### src/rtl/line_bank_mcu.sv
// line_bank_mcu -- memory control unit between the GPIO control block, the
// address FSM, the convolver array and NB = N_CONV+K_LEN-1 line-bank memories.
//
// Load phase (i_load=1): pixels stream into rotating line banks, one image row
// per bank. Run phase (i_load=0): K_LEN-tall pixel windows are assembled for
// each convolver from the banks, results are written back in place, and the
// bank base rotates by N_CONV on each block change.
//
// Ports:
//   i_CLK, i_reset            clock, synchronous active-high reset
//   i_load                    1 = load phase, 0 = run phase
//   i_pix_valid, i_pix        pixel strobe / pixel (load phase only)
//   i_imgLength               pixels per row
//   i_rd_valid, i_raddr       window read request / column (run phase only)
//   i_res_valid, i_waddr, i_res  result strobe / column / lanes (run phase only)
//   i_chblk                   block change, advances the base bank
//   i_rdata                   bank read data, one cycle after o_raddr
//   o_we, o_waddr, o_wdata    registered bank write port
//   o_raddr                   bank read address (pass-through of i_raddr)
//   o_win, o_win_valid        assembled window, single-cycle valid pulse
//   o_base, o_rows, o_ovf     base bank, unconsumed rows, sticky overflow
module line_bank_mcu #(
    parameter int N_CONV      = 2,
    parameter int K_LEN       = 3,
    parameter int BITS_IMAGEN = 8,
    parameter int BITS_DATA   = 13,
    parameter int NB_ADDRESS  = 10,
    localparam int NB = N_CONV + K_LEN - 1,
    localparam int BW = $clog2(NB),
    localparam int RW = $clog2(NB + 1)
) (
    input  logic                                  i_CLK,
    input  logic                                  i_reset,
    input  logic                                  i_load,
    input  logic                                  i_pix_valid,
    input  logic [BITS_IMAGEN-1:0]                i_pix,
    input  logic [NB_ADDRESS-1:0]                 i_imgLength,
    input  logic                                  i_rd_valid,
    input  logic [NB_ADDRESS-1:0]                 i_raddr,
    input  logic                                  i_res_valid,
    input  logic [NB_ADDRESS-1:0]                 i_waddr,
    input  logic [N_CONV*BITS_DATA-1:0]           i_res,
    input  logic                                  i_chblk,
    input  logic [NB*BITS_DATA-1:0]               i_rdata,
    output logic [NB-1:0]                         o_we,
    output logic [NB_ADDRESS-1:0]                 o_waddr,
    output logic [NB*BITS_DATA-1:0]               o_wdata,
    output logic [NB_ADDRESS-1:0]                 o_raddr,
    output logic [N_CONV*K_LEN*BITS_IMAGEN-1:0]   o_win,
    output logic                                  o_win_valid,
    output logic [BW-1:0]                         o_base,
    output logic [RW-1:0]                         o_rows,
    output logic                                  o_ovf
);

    localparam int BD = BITS_DATA;
    localparam int BI = BITS_IMAGEN;
    localparam int NW = N_CONV * K_LEN * BI;
    localparam logic [BW:0]   NB_EXT     = (BW+1)'(NB);
    localparam logic [BW:0]   NCONV_EXT  = (BW+1)'(N_CONV);
    localparam logic [BW-1:0] LAST_BANK  = BW'(NB - 1);
    localparam logic [RW-1:0] NB_ROWS    = RW'(NB);
    localparam logic [RW-1:0] NCONV_ROWS = RW'(N_CONV);

    // (b + off) mod NB; off never exceeds NB-1 here, so one wrap suffices.
    function automatic logic [BW-1:0] bank_add(input logic [BW-1:0] b, input logic [BW:0] off);
        logic [BW:0] sum;
        sum = {1'b0, b} + off;
        if (sum >= NB_EXT) begin
            bank_add = BW'(sum - NB_EXT);
        end else begin
            bank_add = sum[BW-1:0];
        end
    endfunction

    logic [NB_ADDRESS-1:0] lcol_r;
    logic [BW-1:0]         lbank_r;
    logic [BW-1:0]         base_r;
    logic [RW-1:0]         rows_r;
    logic                  ovf_r;
    logic [NB-1:0]         we_r;
    logic [NB_ADDRESS-1:0] waddr_r;
    logic [NB*BD-1:0]      wdata_r;
    logic                  rd_pend_r;
    logic [BW-1:0]         rbase_r;
    logic [NW-1:0]         win_r;
    logic                  win_valid_r;

    logic                  pix_acc_s;
    logic                  res_acc_s;
    logic                  rd_acc_s;
    logic                  full_s;
    logic                  pix_write_s;
    logic                  row_done_s;
    logic [RW-1:0]         rows_inc_s;
    logic [RW-1:0]         rows_next_s;
    logic [NB*BD-1:0]      pix_wdata_s;
    logic [NB-1:0]         res_we_s;
    logic [NB*BD-1:0]      res_wdata_s;
    logic                  hit_s;
    logic [BD-1:0]         rbank_s [NB];
    logic [NW-1:0]         win_s;
    logic                  rdata_unused_s;

    assign pix_acc_s   = i_load & i_pix_valid;
    assign res_acc_s   = ~i_load & i_res_valid;
    assign rd_acc_s    = ~i_load & i_rd_valid;
    assign full_s      = (rows_r == NB_ROWS);
    assign pix_write_s = pix_acc_s & ~full_s;
    assign row_done_s  = pix_write_s & (lcol_r == (i_imgLength - NB_ADDRESS'(1)));
    // Cannot overflow: a row only completes while rows_r < NB.
    assign rows_inc_s  = rows_r + RW'(row_done_s);

    // Row count after a block change consumes N_CONV rows, saturating at zero.
    always_comb begin
        rows_next_s = rows_inc_s;
        if (i_chblk) begin
            if (rows_inc_s > NCONV_ROWS) begin
                rows_next_s = rows_inc_s - NCONV_ROWS;
            end else begin
                rows_next_s = '0;
            end
        end else begin
            rows_next_s = rows_inc_s;
        end
    end

    // Pixel write data: the zero-extended pixel on every bank lane.
    always_comb begin
        pix_wdata_s = '0;
        for (int b = 0; b < NB; b++) begin
            pix_wdata_s[b*BD +: BD] = BD'(i_pix);
        end
    end

    // Result routing: convolver lane c lands in bank (base+c) mod NB.
    always_comb begin
        res_we_s    = '0;
        res_wdata_s = '0;
        hit_s       = 1'b0;
        for (int c = 0; c < N_CONV; c++) begin
            for (int b = 0; b < NB; b++) begin
                hit_s = (bank_add(base_r, (BW+1)'(c)) == BW'(b));
                res_we_s[b] = res_we_s[b] | hit_s;
                res_wdata_s[b*BD +: BD] = hit_s ? i_res[c*BD +: BD] : res_wdata_s[b*BD +: BD];
            end
        end
    end

    // Window assembly from returning bank data using the base captured at request.
    always_comb begin
        win_s = '0;
        for (int b = 0; b < NB; b++) begin
            rbank_s[b] = i_rdata[b*BD +: BD];
        end
        for (int c = 0; c < N_CONV; c++) begin
            for (int k = 0; k < K_LEN; k++) begin
                win_s[(c*K_LEN + k)*BI +: BI] = rbank_s[bank_add(rbase_r, (BW+1)'(c + k))][BI-1:0];
            end
        end
    end

    // Bank words wider than a pixel only carry results; their upper bits never reach the window.
    assign rdata_unused_s = ^i_rdata;

    // Load counters, base rotation, row count and sticky overflow.
    always_ff @(posedge i_CLK) begin
        if (i_reset) begin
            lcol_r  <= '0;
            lbank_r <= '0;
            base_r  <= '0;
            rows_r  <= '0;
            ovf_r   <= 1'b0;
        end else begin
            if (pix_write_s) begin
                if (row_done_s) begin
                    lcol_r  <= '0;
                    lbank_r <= (lbank_r == LAST_BANK) ? '0 : lbank_r + BW'(1);
                end else begin
                    lcol_r  <= lcol_r + NB_ADDRESS'(1);
                end
            end
            if (pix_acc_s && full_s) begin
                ovf_r <= 1'b1;
            end
            if (i_chblk) begin
                base_r <= bank_add(base_r, NCONV_EXT);
            end
            rows_r <= rows_next_s;
        end
    end

    // Registered write port; pixel and result writes are exclusive by phase.
    always_ff @(posedge i_CLK) begin
        if (i_reset) begin
            we_r    <= '0;
            waddr_r <= '0;
            wdata_r <= '0;
        end else if (pix_write_s) begin
            we_r    <= NB'(1'b1) << lbank_r;
            waddr_r <= lcol_r;
            wdata_r <= pix_wdata_s;
        end else if (res_acc_s) begin
            we_r    <= res_we_s;
            waddr_r <= i_waddr;
            wdata_r <= res_wdata_s;
        end else begin
            we_r    <= '0;
        end
    end

    // Two-stage read pipeline: request/base capture, then window register.
    always_ff @(posedge i_CLK) begin
        if (i_reset) begin
            rd_pend_r   <= 1'b0;
            rbase_r     <= '0;
            win_r       <= '0;
            win_valid_r <= 1'b0;
        end else begin
            rd_pend_r   <= rd_acc_s;
            if (rd_acc_s) begin
                rbase_r <= base_r;
            end
            win_valid_r <= rd_pend_r;
            if (rd_pend_r) begin
                win_r <= win_s;
            end
        end
    end

    assign o_we        = we_r;
    assign o_waddr     = waddr_r;
    assign o_wdata     = wdata_r;
    assign o_raddr     = i_raddr;
    assign o_win       = win_r;
    assign o_win_valid = win_valid_r;
    assign o_base      = base_r;
    assign o_rows      = rows_r;
    assign o_ovf       = ovf_r;

endmodule
### config.mk
export PLATFORM = asap7
export DESIGN_NAME = line_bank_mcu
export DESIGN_NICKNAME = d
export VERILOG_FILES = /design/src/rtl/line_bank_mcu.sv
export SDC_FILE = /design/constraint.sdc
export NUM_CORES = 1
export LEC_CHECK = 0
export BUFFER_PORTS_ARGS = -buffer_cell BUFx3_ASAP7_75t_R
export CORE_MARGIN = 1
export CORE_UTILIZATION = 52
export CORNER = TC
export CTS_CLUSTER_SIZE = 12
export DETAILED_ROUTE_END_ITERATION = 7
export HOLD_SLACK_MARGIN = 12.0
export PLACE_DENSITY = 0.86
export SKIP_LAST_GASP = 1
export SLEW_MARGIN = 20
export SYNTH_ARGS = -nofsm -noshare
export SYNTH_HDL_FRONTEND = slang
export SYNTH_SLANG_ARGS = --single-unit
### constraint.sdc
# times in ps, capacitances in fF
create_clock -name i_CLK -period 340 [get_ports i_CLK]
set_input_delay 34 -clock i_CLK [delete_from_list [all_inputs] [get_ports i_CLK]]
set_output_delay 34 -clock i_CLK [all_outputs]
set_load 0.5 [all_outputs]
==> run summary, run 1 <==
Die area: 231 µm²
DR WL/cell: 1.91 µm
Via count: 7,905
Fin crit share: 0.930
Yosys warnings: 1
DIE WIDTH: 15.2 µm
WL M4: 229 µm
Worst Setup End Kind: register
CTS max path bufs: 2
Post-CTS Resized: 0
Later-pin clock latency in the skew report: 81 ps
Net Count, Synth: 870
Tmin final: 316 ps
Hold Fails Final Rpt: 0
Diode count: 0
Initial Util: 0.533
LEAKAGE: 0.124 µW
Vias in the first global route: 7,585
Required @ worst endpoint: 405 ps
Root buf cell: BUFx4
Min-delay src: i_res[3]
Number of routed nets with antenna violations: 0
Max Fanout on Critical Path: 8
Layout area overhead: 40.4%
RSZ-0062 raised after global routing: false
CP Class: register to register
Final setup violation count: 0
Routed WL: 2310 µm
Cells after Synth: 747
Core area: 170 µm²
GRT Residual Overflow: 0
Worst-path clk slew: 14 ps
CTS tree: done
Fin Setup TNS: 0 ps
Setup Fix Bufs, Post-CTS: 0
Layout cell share with drive strength beyond 1: 0.517
Hold Crit Depth: 5
Top cells by area, synth: DFFHQNx1 (38%), OA211x2 (9.7%), NAND2x1 (8.5%)
Synth cell types: 34
First-pass GRT wire length: 3670 µm
Hold WS: 15.5 ps
M2 wire length: 767 µm
Yosys top cell area share: 0.380
Crit path arrival time: 381 ps
Commonest non-fill, non-tap cells in the layout: BUFx3 (223), BUFx2 (189), INVx1 (150), DFFHQNx1 (117), NAND2x1 (88)
CTS sink cnt: 118
Pwr Density: 9260 mW/mm²
Port Buffers: 212
Area leader, netlist: DFFHQNx1
Final Util: 0.748
Worst Setup Start Kind: register
Post-synthesis sequential area ratio: 0.380
Dpl hpwl: 1420 µm
Row count: 48
Hold Buf Count CTS: 184
FF-to-FF path depth: 8
Most common library cell in the layout ignoring fill and taps: BUFx3
Worst Tran Pin Value: 177 ps
Worst hold endpoint: o_wdata[3]
Mapped Area: 90.6 µm²
Drt first-iter violations: 213
Final Skew: 4.52 ps
Mapped Avg Cell Area: 0.121 µm²
Die Span Y: 15.2 µm
Largest net degree at the start of global routing: 61
Slew margin rel.: 0.448
Fmax: 3160 MHz
IR drop worst, VDD: 0.00386 V
Asr flop ratio synth: 0
Vias per cell: 6.53
Slew Viols, Final: 0
RD Place Congestion: 0.566
Tot GR Track Use: 0.123
Max H-tree Level: 4
RR Endpoint: o_wdata[46]
Flop-to-flop setup slack: 24 ps
Drt first pass iters: 4
Ports: 254
Final total power: 1180 µW
Status: completed
Max_cap viols: 0
R2r startpoint: o_rows[0]
DRC Markers: 0
FF+latch count, synth: 118
Predominant post-synthesis flop cell: DFFHQNx1
M3 wire len: 1190 µm
Hold Crit Class: primary input to register
Cts bufs inserted: 17
Fin nets: 1,225
-- where the power goes --
group	total (µW)	switching (µW)	internal, µW	leakage (µW)
clock network	519	172	347	0.00866
registers	451	12.9	438	0.0263
logic	207	89.0	118	0.0890
-- synth_stat cells, types with 2 or more instances --
cell      count
INVx1       150
DFFHQNx1    118
NAND2x1      88
OA211x2      75
BUFx2        74
NOR2x1       40
AOI211x1     32
AND3x1       27
AND2x2       26
AO22x1       20
OR3x1        17
AO21x1       13
AND4x1        8
OAI21x1       8
OR4x1         7
XOR2x2        7
OA21x2        6
BUFx6f        4
OA31x2        4
OR2x2         4
XNOR2x2       3
AOI21x1       2
NAND3x1       2
OR5x1         2
-- area by class of cell --
cell class,count,area [µm²]
tap,96,2.80
timing repair buffer,415,33.9
sequential,118,34.4
fill,720,42.9
inverter,150,6.56
clock inverter,2,0.146
clock buffer,30,5.79
multi-input combinational,399,43.5
tie,1,0.0437
-- kinds of logic after synthesis --
family,Yosys count,synth area share
buffers and inverters,229,0.139
and+or+nand+nor,224,0.223
AOI/OAI and AO/OA,165,0.240
DFF,118,0.380
xor gates and xnor gates,10,0.0177
other,1,0.000483
-- metal layers --
metal,up-vias,GRT usage
M7,-,0
M6,0,0.000837
M5,4,0.0443
M4,164,0.0371
M3,551,0.262
M2,4063,0.251
M1,3123,-
-- worst max path at each step --
| stage | startpoint | to | slack (ps) | cells past startpoint |
|---|---|---|---|---|
| floorplan | lcol_r[6] | lcol_r[4] | 47 | 7 |
| global placement | i_imgLength[2] | lcol_r[4] | 21 | 7 |
| detailed placement | i_imgLength[2] | lcol_r[4] | 20 | 7 |
| CTS | o_rows[0] | o_wdata[46] | 29 | 8 |
| global route | o_rows[0] | o_wdata[45] | 14 | 8 |
| finish | o_rows[0] | o_wdata[46] | 24 | 8 |
-- state kept, by name (all words and copies together) (netlist names) --
register,cells
o_win_valid,1
o_base,1
rbase_r,1
o_ovf,1
rd_pend_r,1
o_waddr,10
lcol_r,10
o_wdata,52
o_rows,3
lbank_r,2
o_we,4
o_win,32
-- per-stage QoR --
| stage | cells | worst slack, ps | instance area (µm²) |
|---|---|---|---|
| 2_1_floorplan | 747 | 46.8 | 90.6 |
| 3_3_place_gp | 992 | 21.3 | 108 |
| 3_5_place_dp | 992 | 20.0 | 108 |
| 4_1_cts | 1208 | 28.8 | 127 |
| 5_1_grt | 1211 | 13.9 | 127 |
| 6_report | 1211 | 23.7 | 127 |
-- worst max-delay path: stages, from the launching register on --
cell and delay, ps:
DFFHQNx1 73, INVx1 42, OR3x1 28, AND3x1 31
BUFx3 33, NAND2x1 21, OA211x2 40, BUFx2 21
NOR2x1 9
Note: power is estimated with default switching activity, not from simulation.
==> run 2: changes to the inputs <==
--- a/config.mk
+++ b/config.mk
@@ -7,12 +7,12 @@
 export LEC_CHECK = 0
 export BUFFER_PORTS_ARGS = -buffer_cell BUFx3_ASAP7_75t_R
 export CORE_MARGIN = 1
-export CORE_UTILIZATION = 52
+export CORE_UTILIZATION = 40
 export CORNER = TC
 export CTS_CLUSTER_SIZE = 12
 export DETAILED_ROUTE_END_ITERATION = 7
 export HOLD_SLACK_MARGIN = 12.0
-export PLACE_DENSITY = 0.86
+export PLACE_DENSITY = 0.7
 export SKIP_LAST_GASP = 1
 export SLEW_MARGIN = 20
 export SYNTH_ARGS = -nofsm -noshare
==> run 2 against run 1 <==
Non-clock buffer count up 2. Clock power is 4% lower. Design area is 0.16% higher. Clock-buffer cell count decreased by 4. First-iteration DRC count is 28% lower. Combinational power barely moved. Largest power group unchanged.
==> run summary, run 2 (synthesis results as in run 1) <==
Fin Setup TNS: 0 ps
DIE WIDTH: 17.0 µm
Fin nets: 1,227
M2 wire length: 843 µm
Largest net degree at the start of global routing: 75
RD Place Congestion: 0.546
Commonest non-fill, non-tap cells in the layout: BUFx3 (227), BUFx2 (189), INVx1 (150), DFFHQNx1 (117), NAND2x1 (88)
Pwr Density: 9070 mW/mm²
Ports: 254
Vias per cell: 6.15
Final setup violation count: 0
Hold Crit Class: primary input to register
Vias in the first global route: 7,392
Root buf cell: BUFx4
CTS tree: done
Hold Fails Final Rpt: 0
CTS max path bufs: 2
Core area: 223 µm²
Worst path bufs/invs: 3
Dpl hpwl: 1450 µm
Die Span Y: 17.0 µm
WL M4: 204 µm
Cts bufs inserted: 17
LEAKAGE: 0.124 µW
Worst Setup End Kind: register
Routed WL: 2180 µm
Later-pin clock latency in the skew report: 82 ps
Port Buffers: 212
Row count: 55
Status: completed
Max reg flops: 52
Die area: 291 µm²
Final Skew: 5.19 ps
CP Class: register to register
First-pass GRT wire length: 3420 µm
Via count: 7,531
IR drop worst, VDD: 0.00421 V
Slew Viols, Final: 0
Slew margin rel.: 0.417
Worst Setup Start Kind: register
Cell family with most CP delay: buffers and inverters
Worst-path clk slew: 14 ps
RSZ-0062 raised after global routing: false
Drt first-iter violations: 153
M3 wire len: 1020 µm
Tot GR Track Use: 0.0908
Required @ worst endpoint: 402 ps
Drt first pass iters: 4
Dpl cell area: 108 µm²
Tmin final: 319 ps
Post-route cell area: 127 µm²
Layout cell share with drive strength beyond 1: 0.517
CTS sink cnt: 118
DR WL/cell: 1.78 µm
Diode count: 0
Slowest stage delay, CP: 74 ps
Crit path arrival time: 382 ps
GRT Residual Overflow: 0
Max_cap viols: 0
Fmax: 3130 MHz
Layout area overhead: 40.6%
CP max stage cell: DFFHQNx1
Most common library cell in the layout ignoring fill and taps: BUFx3
Initial Util: 0.406
DRC Markers: 0
Number of routed nets with antenna violations: 0
Post-CTS Resized: 0
Max H-tree Level: 4
Crit-path cells: INVx1 > OR3x1 > AND3x1 > BUFx6f > NAND2x1 > OA211x2 > BUFx2 > NOR2x1
Worst Tran Pin Value: 187 ps
Fin crit share: 0.940
Max Fanout on Critical Path: 24
==> run 2: cell types whose count changed in the layout (fill, tap and decap cells not counted), sizes merged <==
cell / before / now
BUF: 445 / 443
INV: 152 / 154
==> run 2: through the flow <==
stage / power [µW] / hold WS, ps / instances / utilization / worst slack, ps
floorplan: 564 / 36.6 / 747 / - / 46.8
global placement: 629 / 55.5 / 1008 / 0.485 / 33.1
global route: 1180 / 12.0 / 1225 / 0.571 / 9.16
CTS: 1160 / 12.3 / 1220 / 0.570 / 26.4
finish: 1160 / 15.5 / 1225 / 0.571 / 20.5
detailed placement: 630 / 55.0 / 1008 / 0.485 / 32.0
==> run 2: area by class of cell <==
cell class	count	area, µm²
clock buffers	26	5.32
well taps	110	3.21
multi-input cells	399	43.5
inverters	150	6.56
tie cells	1	0.0437
flip-flops and latches	118	34.4
clock inverters	4	0.292
repair buffers	417	34.0
fillers	1140	95.6
==> run 2: worst register-to-register path, stage delays in order (launching register included) <==
cell	delay, ps
DFFHQNx1	74
INVx1	43
OR3x1	28
AND3x1	28
BUFx6f	32
NAND2x1	25
OA211x2	40
BUFx2	20
NOR2x1	10
==> run 2: final timing paths <==
kind / to / cells after the start / from / slack, ps
worst min register to register: o_win[39] / 1 / o_win[39] / 60
worst min-delay path: o_wdata[41] / 5 / i_res[15] / 16
worst max-delay path: o_wdata[2] / 8 / o_rows[0] / 21
worst max register to register: o_wdata[2] / 8 / o_rows[0] / 21
==> run 2: report_power, final <==
group	total (µW)	switching, µW	internal [µW]
logic	207	88.4	119
clock network	500	172	328
registers	449	10.6	438
==> run 2: routing by layer <==
metal / share of wire / up-vias / track usage
M1: - / 3125 / -
M2: 0.39 / 3835 / 0.201
M3: 0.47 / 426 / 0.180
M4: 0.094 / 143 / 0.0300
M5: 0.051 / 2 / 0.0325
M6: 0 / 0 / 0.000220
M7: 0 / - / 0
==> run 2: timing repair <==
item | in CTS | in global routing
setup buffers | 0 | 0
endpoints found under the setup margin | 0 | 0
hold buffers | 182 | 5
hold endpoints to repair | 92 | 8
